$ cat config.mk
export PLATFORM = ihp-sg13g2
export DESIGN_NAME = hazard_sequencer
export DESIGN_NICKNAME = d
export VERILOG_FILES = /design/src/rtl/hazard_sequencer.sv
export SDC_FILE = /design/constraint.sdc
export NUM_CORES = 1
export LEC_CHECK = 0
export BUFFER_PORTS_ARGS = -buffer_cell sg13g2_buf_2
export CAP_MARGIN = 20
export CORE_MARGIN = 22
export CORE_UTILIZATION = 30
export DETAILED_ROUTE_END_ITERATION = 7
export MAX_ROUTING_LAYER = Metal4
export SYNTH_ARGS = -nofsm -noshare
export SYNTH_HDL_FRONTEND = slang
export SYNTH_SLANG_ARGS = --single-unit
export TNS_END_PERCENT = 5
$ cat constraint.sdc
create_clock -name clk -period 2 [get_ports clk]
set_input_delay 0.6 -clock clk [delete_from_list [all_inputs] [get_ports clk]]
set_output_delay 0.6 -clock clk [all_outputs]
set_load 0.005 [all_outputs]
$ cat src/rtl/hazard_sequencer.sv
// hazard_sequencer: stall, flush, bubble, forwarding, OUT handshake and HALT control for the 4-stage core
module hazard_sequencer #(
  parameter int REG_ADDR_W  = 2,
  parameter int OUT_TIMEOUT = 255
) (
  input  logic                  clk,
  input  logic                  rst_n,
  input  logic                  id_valid,
  input  logic [1:0]            id_opcode,
  input  logic [1:0]            id_funct,
  input  logic [REG_ADDR_W-1:0] id_rd,
  input  logic [REG_ADDR_W-1:0] id_rs1,
  input  logic [REG_ADDR_W-1:0] id_rs2,
  input  logic                  out_ready,
  output logic                  pc_stall,
  output logic                  ifid_stall,
  output logic                  ifid_flush,
  output logic                  idex_bubble,
  output logic                  ex_stall,
  output logic [1:0]            fwd_a,
  output logic [1:0]            fwd_b,
  output logic                  out_valid,
  output logic                  halted,
  output logic                  err_timeout
);
  localparam int CW = OUT_TIMEOUT > 0 ? $clog2(OUT_TIMEOUT + 1) : 1;
  typedef enum logic [1:0] {RUN, OUT_WAIT, HALTED} state_t;
  typedef struct packed {
    logic                  valid;
    logic [REG_ADDR_W-1:0] rd;
    logic                  we;
    logic                  is_load;
    logic                  is_out;
    logic                  is_halt;
  } stage_t;
  state_t                state, state_nx;
  stage_t                ex, id_dec;
  logic                  wb_valid, wb_we;
  logic [REG_ADDR_W-1:0] wb_rd;
  logic [CW-1:0]         cnt;
  logic                  special, rd_a, rd_b, is_jump;
  logic                  run, waiting, timeout, freeze, load_use;
  assign special = id_opcode == 2'b10;
  assign rd_a    = id_valid && (id_opcode == 2'b01 || special && id_funct != 2'b11);
  assign rd_b    = id_valid && special && id_funct != 2'b11;
  assign is_jump = id_valid && special && id_funct == 2'b11;
  always_comb begin
    id_dec      = '{valid: id_valid, rd: id_rd, we: id_opcode == 2'b00 || special && !id_funct[1],
                    is_load: id_opcode == 2'b00, is_out: id_opcode == 2'b01, is_halt: id_opcode == 2'b11};
    run         = state == RUN;
    waiting     = state == OUT_WAIT;
    halted      = state == HALTED;
    timeout     = OUT_TIMEOUT != 0 && waiting && !out_ready && cnt == CW'(OUT_TIMEOUT);
    out_valid   = waiting || run && ex.valid && ex.is_out;
    freeze      = out_valid && !out_ready && !timeout;
    load_use    = run && !freeze && ex.valid && ex.is_load &&
                  (rd_a && id_rs1 == ex.rd || rd_b && id_rs2 == ex.rd);
    pc_stall    = halted || freeze || load_use;
    ifid_stall  = pc_stall;
    idex_bubble = halted || load_use;
    ex_stall    = freeze;
    ifid_flush  = is_jump && !halted && !freeze && !load_use;
    err_timeout = timeout;
    fwd_a       = !rd_a ? 2'b00 :
                  ex.valid && ex.we && !ex.is_load && ex.rd == id_rs1 ? 2'b01 :
                  wb_valid && wb_we && wb_rd == id_rs1 ? 2'b10 : 2'b00;
    fwd_b       = !rd_b ? 2'b00 :
                  ex.valid && ex.we && !ex.is_load && ex.rd == id_rs2 ? 2'b01 :
                  wb_valid && wb_we && wb_rd == id_rs2 ? 2'b10 : 2'b00;
    state_nx    = halted || run && ex.valid && ex.is_halt ? HALTED : freeze ? OUT_WAIT : RUN;
  end
  always_ff @(posedge clk) begin
    if (!rst_n) begin
      state    <= RUN;
      ex       <= '0;
      wb_valid <= 1'b0;
      wb_we    <= 1'b0;
      wb_rd    <= '0;
      cnt      <= '0;
    end else begin
      state <= state_nx;
      cnt   <= waiting && freeze ? cnt + 1'b1 : '0;
      if (!ex_stall) begin
        ex       <= idex_bubble ? '0 : id_dec;
        wb_valid <= ex.valid;
        wb_we    <= ex.we;
        wb_rd    <= ex.rd;
      end
    end
  end
endmodule

; Yosys cells after proc, flatten, opt, wreduce, memory -nomap -nowiden
; Index checks and enable logic that the tools add are counted.
[word_totals]
word_cells = 86
in_bits = 14
output_inout_bits = 12
regBits = 21
[classes]
add_sub_neg = 1
bitwise = 1
n_reduce_logical = 49
mux = 9
n_eq_ne = 14
[ops]
columns = cell, n
row1 = 1-bit logical AND, 30
row2 = 2-bit two-way mux, 7
row3 = 2-bit equality test, 6
row4 = "8-bit by 1-bit adder with 8-bit output, second input constant", 1
row5 = "2-bit equality test, second input constant", 4
row6 = "8-bit equality test, second input constant", 1
row7 = 1-bit logical OR, 8
row8 = 1-bit zero test, 7
row9 = 7-bit two-way mux, 1
row10 = "2-bit by 1-bit equality test with 1-bit output, second input constant", 2
row11 = 2-bit zero test, 2
row12 = "2-bit inequality test, second input constant", 1
row13 = 2-bit AND reduction, 1
row14 = 2-bit OR reduction, 1
row15 = 1-bit two-way mux, 1
row16 = 1-bit inverter, 1

; Logic depth before layout (Yosys ltp)
; Gate-level depths: netlist of run 1.
[logic_depth]
word_depth = 13
ltp_mapped = 7
ltp_nobuf = 6

; Worst setup path after synthesis of run 1
; OpenSTA, ideal clock, no wires.
[synth_path]
path_kind = input -> output
startpoint = input out_ready
endpoint = output pc_stall
path_buffers = 2
required_ps = 1400
slack_ps = -3
arrival_time_ps = 1403
path_stages = 7
path_cell_list = nor2_1 > and4_1 > a21o_2 > inv_2 > buf_8 > or3_2 > buf_1
[synth_between]
elab_chain_len = 11
elab_cells_between_ends = 13
classes_between = reduce/logical (13)
[synth_lines]
columns = item, line
row1 = "start, declared", 14  ; input logic out_ready,
row2 = 1-bit zero test *, "53, 55"
row3 = 1-bit logical AND (2 in a row), 53  ; timeout = OUT_TIMEOUT != 0 && waiting && !out_ready && cnt == CW'(OUT_TIMEOUT);
row4 = 1-bit zero test, 55  ; freeze = out_valid && !out_ready && !timeout;
row5 = 1-bit logical AND *, 55
row6 = net ex_stall, 19  ; output logic ex_stall,
row7 = 1-bit zero test, 56  ; load_use = run && !freeze && ex.valid && ex.is_load &&
row8 = 1-bit logical AND (4 in a row), 56
row9 = 1-bit logical OR *, 58  ; pc_stall = halted || freeze || load_use;
row10 = "end, declared", 15  ; output logic pc_stall,
; The timed path passes the listed nets; every way through them passes the cells marked *.

; Worst setup path in the final report of run 1
[layout_path]
startpoint = input id_opcode[0]
endpoint = output idex_bubble
[layout_between]
elab_chain_len = 8
elab_cells_between_ends = 12
classes_between = eq/ne (2) / reduce/logical (10)
[layout_lines]
columns = item, line
row1 = "start, declared", 9  ; input logic [1:0] id_opcode,
row2 = 2-bit equality test, 43  ; assign special = id_opcode == 2'b10;
row3 = 1-bit logical AND, 44  ; assign rd_a = id_valid && (id_opcode == 2'b01 || special && id_funct != 2'b11);
row4 = 1-bit logical OR, 44
row5 = 1-bit logical AND, 44
row6 = 1-bit logical AND, 57  ; (rd_a && id_rs1 == ex.rd || rd_b && id_rs2 == ex.rd);
row7 = 1-bit logical OR *, 57
row8 = 1-bit logical AND *, 56
row9 = 1-bit logical OR *, 60  ; idex_bubble = halted || load_use;
row10 = "end, declared", 18  ; output logic idex_bubble,
; Every way passes the cells marked *; elsewhere a longest branch is shown, timed or not.

==> key figures, run 1 <==
Run status
  • Outcome: finished clean

Detailed routing
  • Via density: roughly 5.3
  • Metal3 WL: between 1 and 1.5 mm
  • DRT iter0 DRCs: 26
  • Wl on Metal2: around 2.5 mm
  • DR DRC count: 0
  • First drt pass iteration count: 2
  • Vias post-DR: between 1k and 1.5k
  • WL per Instance: just over 20 microns
  • Metal4 routed WL: 12 microns
  • Number of routed nets with antenna violations: 0
  • Final WL: between 3 and 4 mm

Clock tree
  • Clock Sinks: 21
  • Clk slew on worst S/H paths: around 40 ps
  • Root Buffer: buf_4
  • Worst skew pair latency: ~180 ps
  • CTS H-tree depth: 2
  • CTS tree: built
  • Clock tree buffer depth: 2
  • CTS buffer count: 5

Worst setup path
  • Launch point of the critical path: id_opcode[0]
  • Worst reg-to-reg setup slack: about 580 ps
  • Worst R2R End: ex[3]
  • Crit path capture: idex_bubble
  • Crit end category: output port
  • Crit Path Class: input pin to output port
  • Worst R2R Path Depth: 7
  • Element type at the critical path start: input pin
  • Crit path DAT: between 1000 and 1500 ps
  • Reg-to-Reg Start: cnt[0]
  • Crit-path max FO: 3
  • Crit path required time: around 1400 ps

Timing
  • Max-fanout violation count: 0
  • Setup tns final: 0 ps
  • Setup violators final: 0
  • Fin. Hold Viols: 0
  • Max Slew Vio Count: 0
  • Slew headroom: between 90% and 100%
  • Highest Clock Rate: just over 0.5 GHz
  • Hold slack: slightly above 300 ps
  • Setup WS post-layout: between 40 and 50 ps
  • Max Clock Skew: approximately 1.1 ps
  • Minimum clock period: 1950 ps
  • RSZ-0062 raised after global routing: true
  • Worst-Margin Slew: about 180 ps
  • Period utilization: slightly below 100%

Placed design
  • Dpl cells: between 150 and 200
  • Post-Place Worst Slack: -18.5 ps
  • DP Wirelength: 3.13 mm
  • Final GP Congestion: about 0.57
  • I/O Buffers: 25

Cells and area
  • Nets: between 200 and 250
  • Diodes inserted: 0
  • Share of layout cells above drive strength 1: a little under a fifth
  • Layout Cells excl Fill: around 190
  • Post-layout util: a little under two fifths
  • Synth-to-layout area growth: 24.9%

Yosys
  • Ys flop type: dfrbpq_1
  • Syn. warnings: 1
  • Count leader, synth: dfrbpq_1
  • Sequential fraction of the synthesis area: 47.7%
  • Synth Register Bits: 21
  • Area leader, netlist: dfrbpq_1
  • Mapped Cells: approximately 130
  • Synthesized area per cell: ~16 sq um
  • Commonest cells in the synthesized netlist: dfrbpq_1, nand2_1, nor2_1
  • Synth top area share: a little under half
  • Mapped Area: 0.00216 sq mm
  • Synth cell types: 28
  • Synth area leaders: dfrbpq_1, xnor2_1, nand2_1

Floorplanning
  • Die W: approximately 130 microns
  • TAP cells: 0
  • I/O pin count: 26
  • Die ar.: 0.0166 sq mm
  • Die height: about 130 microns
  • Core area: approximately 0.007 sq mm
  • Num rows: 22
  • Initial Util: a little under a third

Global route
  • Largest net degree at the start of global routing: 9
  • Initial antenna violation count: 0
  • Vias in the first global route: 1090
  • First-pass GRT wire length: 6.22 mm
  • Total GRT Usage: approximately 4.7%
  • Gr ovfl total: 0

Worst hold path
  • Hold_sp: ex[0]
  • Min-delay worst type: flop to flop

Flow run
  • Max-cap violation count: 0

Pwr
  • Pleak: approximately 280 nW
  • PwrDens: about 310 mW/mm^2
  • VDD IR-drop max: about 2.4 mV
state kept, by name, summed over array words and instances (netlist names):
register / count
cnt: 8
ex: 7
state: 2
wb_rd: 2
wb_valid: 1
wb_we: 1
routing by layer:
metal | GRT usage [%] | vias up | share of wire, %
Metal1 | - | 578 | -
Metal2 | 9.41 | 430 | 63
Metal3 | 4.81 | 4 | 36
Metal4 | 0 | 0 | 0.31
Metal5 | - | - | 0
area by class of cell:
cell class / count / area, sq um
Clock buffer: 5 / 72.6
Clock inverter: 3 / 16.3
Fill cell: 454 / 4330
Inverter: 3 / 18.1
Multi-Input combinational cell: 103 / 1030
Sequential cell: 21 / 1030
Tie cell: 21 / 152
Timing Repair Buffer: 36 / 372
kinds of logic (layout without fill, tap and decap cells):
| logic type | after synthesis | count (layout) | share of synthesized area, % |
|---|---|---|---|
| and+or+nand+nor | 70 | 70 | 29.5 |
| DFF | 21 | 21 | 47.7 |
| AOI/OAI and AO/OA | 18 | 18 | 8.16 |
| xor gates and xnor gates | 15 | 15 | 10.1 |
| buffers and inverters | 8 | 47 | 4.21 |
| other | 1 | 21 | 0.336 |
per-stage QoR:
stage	power, mW	instance area, sq um
2_1_floorplan	0.624	2310
3_3_place_gp	0.647	2530
3_5_place_dp	0.647	2530
4_1_cts	0.840	2620
5_1_grt	0.872	2690
6_report	0.837	2690
critical path, cell delays in order:
cell and delay (ps):
buf_16 60, nand3b_1 100, nand2b_1 110, o21ai_1 110, and4_1 190, a21o_1 110
buf_2 70
repair_timing:
action                                  in CTS  in global routing
endpoints found under the setup margin       3                  3
gates resized for setup                      0                  5
hold buffers                                 0                  0
pin swaps                                    1                  4
setup buffers                                0                  1
worst min path at each step:
stage,to,cells after the start,slack [ps]
6_report,ex[0],2,300
5_1_grt,ex[0],2,320
4_1_cts,ex[1],2,300
3_5_place_dp,ex[1],2,290
3_3_place_gp,ex[1],2,290
2_1_floorplan,ex[1],2,270
where the power goes:
group          switching, mW  total, mW  internal (mW)
sequential           0.00715      0.587          0.579
combinational         0.0290     0.0601         0.0311
clock                 0.0938      0.191         0.0966
placed cells by master, fill, tap and decap left out, drive strengths merged:
cell type,count
nand4,9
and4,3
or3,1
nand3,8
nand2,17
a21o,3
o21ai,6
dfrbpq,21
tiehi,21
nand3b,2
nor3,6
nand2b,3
xnor2,11
xor2,4
nor2b,3
buf,41
nor2,14
inv,6
or2,1
or4,1
a21oi,9
nor4,1
and3,1
Power figures use the tool's default switching activity.
==> run 2, diff against run 1 <==
- CORE_UTILIZATION: 30 -> 49
- CTS_CLUSTER_DIAMETER: unset -> 100
- PLACE_DENSITY: unset -> 0.76
==> key figures, run 2 (same netlist as run 1, synthesis figures left out) <==
Detailed routing
  • DRT iter0 DRCs: 54 (+110%)
  • WL per Instance: 21.8 microns (+7.0%)
  • Vias post-DR: 1074 (+6.1%)
  • DR DRC count: 0 (unchanged)
  • Final WL: 4.21 mm (+7.5%)
  • First drt pass iteration count: 4 (+2)
  • Number of routed nets with antenna violations: 0 (unchanged)
  • Via density: 5.56 (+5.6%)

Global route
  • Largest net degree at the start of global routing: 9 (unchanged)
  • First-pass GRT wire length: 6.49 mm (+4.3%)
  • Initial antenna violation count: 0 (unchanged)
  • Total GRT Usage: 6.93% (+2.2 points)
  • Gr ovfl total: 0 (unchanged)
  • Vias in the first global route: 1054 (-3.3%)

Timing
  • Setup violators final: 0 (unchanged)
  • Max-fanout violation count: 0 (unchanged)
  • Slew headroom: 92.8% (+0.16 points)
  • Minimum clock period: 1950 ps (-2.85 ps)
  • Max Slew Vio Count: 0 (unchanged)
  • Setup WS post-layout: 50.9 ps (+2.85 ps)
  • Worst-Margin Slew: 179 ps (-4.13 ps)
  • Max Clock Skew: 5.34 ps (+4.19 ps)
  • Highest Clock Rate: 0.513 GHz (+0.15%)
  • Fin. Hold Viols: 0 (unchanged)
  • Period utilization: 97.5% (-0.14 points)

Pwr
  • Logic gate share of total power: 7.7% (+0.5 points)
  • Switching pwr: 0.133 mW (+2.2%)
  • Clock share of power: 18.7% (-4.1 points)
  • Pint: 0.659 mW (-6.8%)
  • Pleak: 112 nW (-60%)
  • PwrDens: 298 mW/mm^2 (-3.9%)
  • Sw Share: 16.8% (+1.2 points)
  • Reg power frac: 73.7% (+3.6 points)
  • VDD IR-drop max: 1.78 mV (-26%)

Floorplanning
  • Core area: 0.00426 sq mm (-39%)
  • TAP cells: 0 (unchanged)
  • Initial Util: 50.7% (+20 points)
  • I/O pin count: 26 (unchanged)
  • Die W: 110 microns (-14%)
  • Die height: 110 microns (-14%)
  • Num rows: 17 (-23%)
  • Die ar.: 0.0122 sq mm (-27%)

Clock tree
  • Clk slew on worst S/H paths: 60 ps (+20 ps)
  • Clock tree buffer depth: 2 (unchanged)
  • CTS tree: built
  • Worst skew pair latency: 200 ps (+20 ps)
  • Clock Sinks: 21 (unchanged)
  • CTS buffer count: 5 (unchanged)
  • Root Buffer: buf_2
  • CTS H-tree depth: 2 (unchanged)

Worst setup path
  • Slowest CP cell: and4_1
  • Slowest stage delay, CP: 190 ps (about the same)
  • Crit Path Class: input pin to output port
  • Crit path DAT: 1350 ps (about the same)
  • Worst reg-to-reg setup slack: 520 ps (-60 ps)
  • Crit path required time: 1400 ps (about the same)
  • Worst Path Buf+Inv: 2 (unchanged)
  • Crit-path leading delay family: simple AND/OR/NAND/NOR gates
  • Crit end category: output port
  • Crit-path max FO: 4 (+1)
  • Element type at the critical path start: input pin
  • Crit-path cells: buf_2 -> nand3b_1 -> nand2b_1 -> o21ai_1 -> and4_1 -> a21o_1 -> buf_2
  • Most common cell on crit path: buf_2

Cells and area
  • Most common cell after layout, fill and taps aside: buf_2
  • Top Registers: cnt x8, ex x7
  • Share of layout cells above drive strength 1: 19.7% (+1.5 points)
  • Most frequent cells in the layout: buf_2, dfrbpq_1, tiehi, nand2_1, nor2_1
  • Max FFs per register: 8 (unchanged)
  • Diodes inserted: 0 (unchanged)
  • Synth-to-layout area growth: 23.0%
  • Largest Register: cnt
  • Nets: 206 (+0.49%)
  • Final Instance Area: 0.00265 sq mm (-1.5%)
  • Filler Cell Count: 227 (-50%)

Placed design
  • Area post-placement: 0.00253 sq mm (-0.29%)
  • Final GP Congestion: 0.660 (+17%)
  • Post-Place Worst Slack: -14.2 ps (+4.27 ps)
  • DP Wirelength: 3.35 mm (+7.1%)
  • I/O Buffers: 25 (unchanged)

Flow run
  • Max-cap violation count: 0 (unchanged)

Run status
  • Outcome: finished clean

Worst hold path
  • Min-delay worst type: flop to flop
run 2: power by group through the flow:
stage / sequential [mW] / combinational [mW] / clock, mW
floorplan: 0.591 / 0.0330 / 0
global placement: 0.593 / 0.0520 / 0
detailed placement: 0.594 / 0.0542 / 0
CTS: 0.583 / 0.0544 / 0.152
global route: 0.583 / 0.0670 / 0.169
finish: 0.583 / 0.0607 / 0.148
run 2: worst min-delay path, delay by kind of cell (launching register included):
family	cells	cell delay, ps
flip-flops	1	190
AO/OA/AOI/OAI	1	50
AND/OR/NAND/NOR	1	40
run 2: what timing repair did:
| item | CTS | global route |
|---|---|---|
| hold buffers | 0 | 0 |
| setup endpoints to repair | 3 | 4 |
| gates resized for setup | 0 | 6 |
| cloned | 0 | 0 |
| pin swaps | 1 | 4 |
| setup buffers | 0 | 3 |
run 2: per-stage QoR:
| stage | std cells | util [%] | power, mW | setup TNS, ps | hold WS, ps |
|---|---|---|---|---|---|
| global placement | 182 | 59.3 | 0.645 | 0 | 293 |
| global route | 193 | 62.3 | 0.819 | -6.65 | 334 |
| floorplan | 153 | - | 0.624 | 0 | 267 |
| finish | 193 | 62.3 | 0.792 | 0 | 313 |
| detailed placement | 182 | 59.3 | 0.648 | -15.1 | 296 |
| CTS | 190 | 60.8 | 0.789 | 0 | 314 |
run 2: per-layer routing:
metal	vias to the layer above	track usage [%]	wire (microns)	share of wire, %
Metal1	576	-	-	-
Metal2	471	13.4	2400	57
Metal3	27	7.26	1710	41
Metal4	0	0	99	2.4
Metal5	-	-	0	0
run 2: cell type report:
cell class | count | area (sq um) | area share (%)
Clock buffer | 5 | 45.4 | 1.71
Clock inverter | 3 | 16.3 | 0.616
Inverter | 3 | 18.1 | 0.684
Multi-Input combinational cell | 103 | 1050 | 39.5
Sequential cell | 21 | 1030 | 38.8
Tie cell | 21 | 152 | 5.75
Timing Repair Buffer | 37 | 343 | 12.9
run 2: final timing paths:
check / from / end / cells past startpoint
worst max-delay path: id_valid / idex_bubble / 7
worst min-delay path: ex[0] / ex[0] / 2
worst max register to register: cnt[1] / ex[2] / 8
worst min register to register: ex[0] / ex[0] / 2
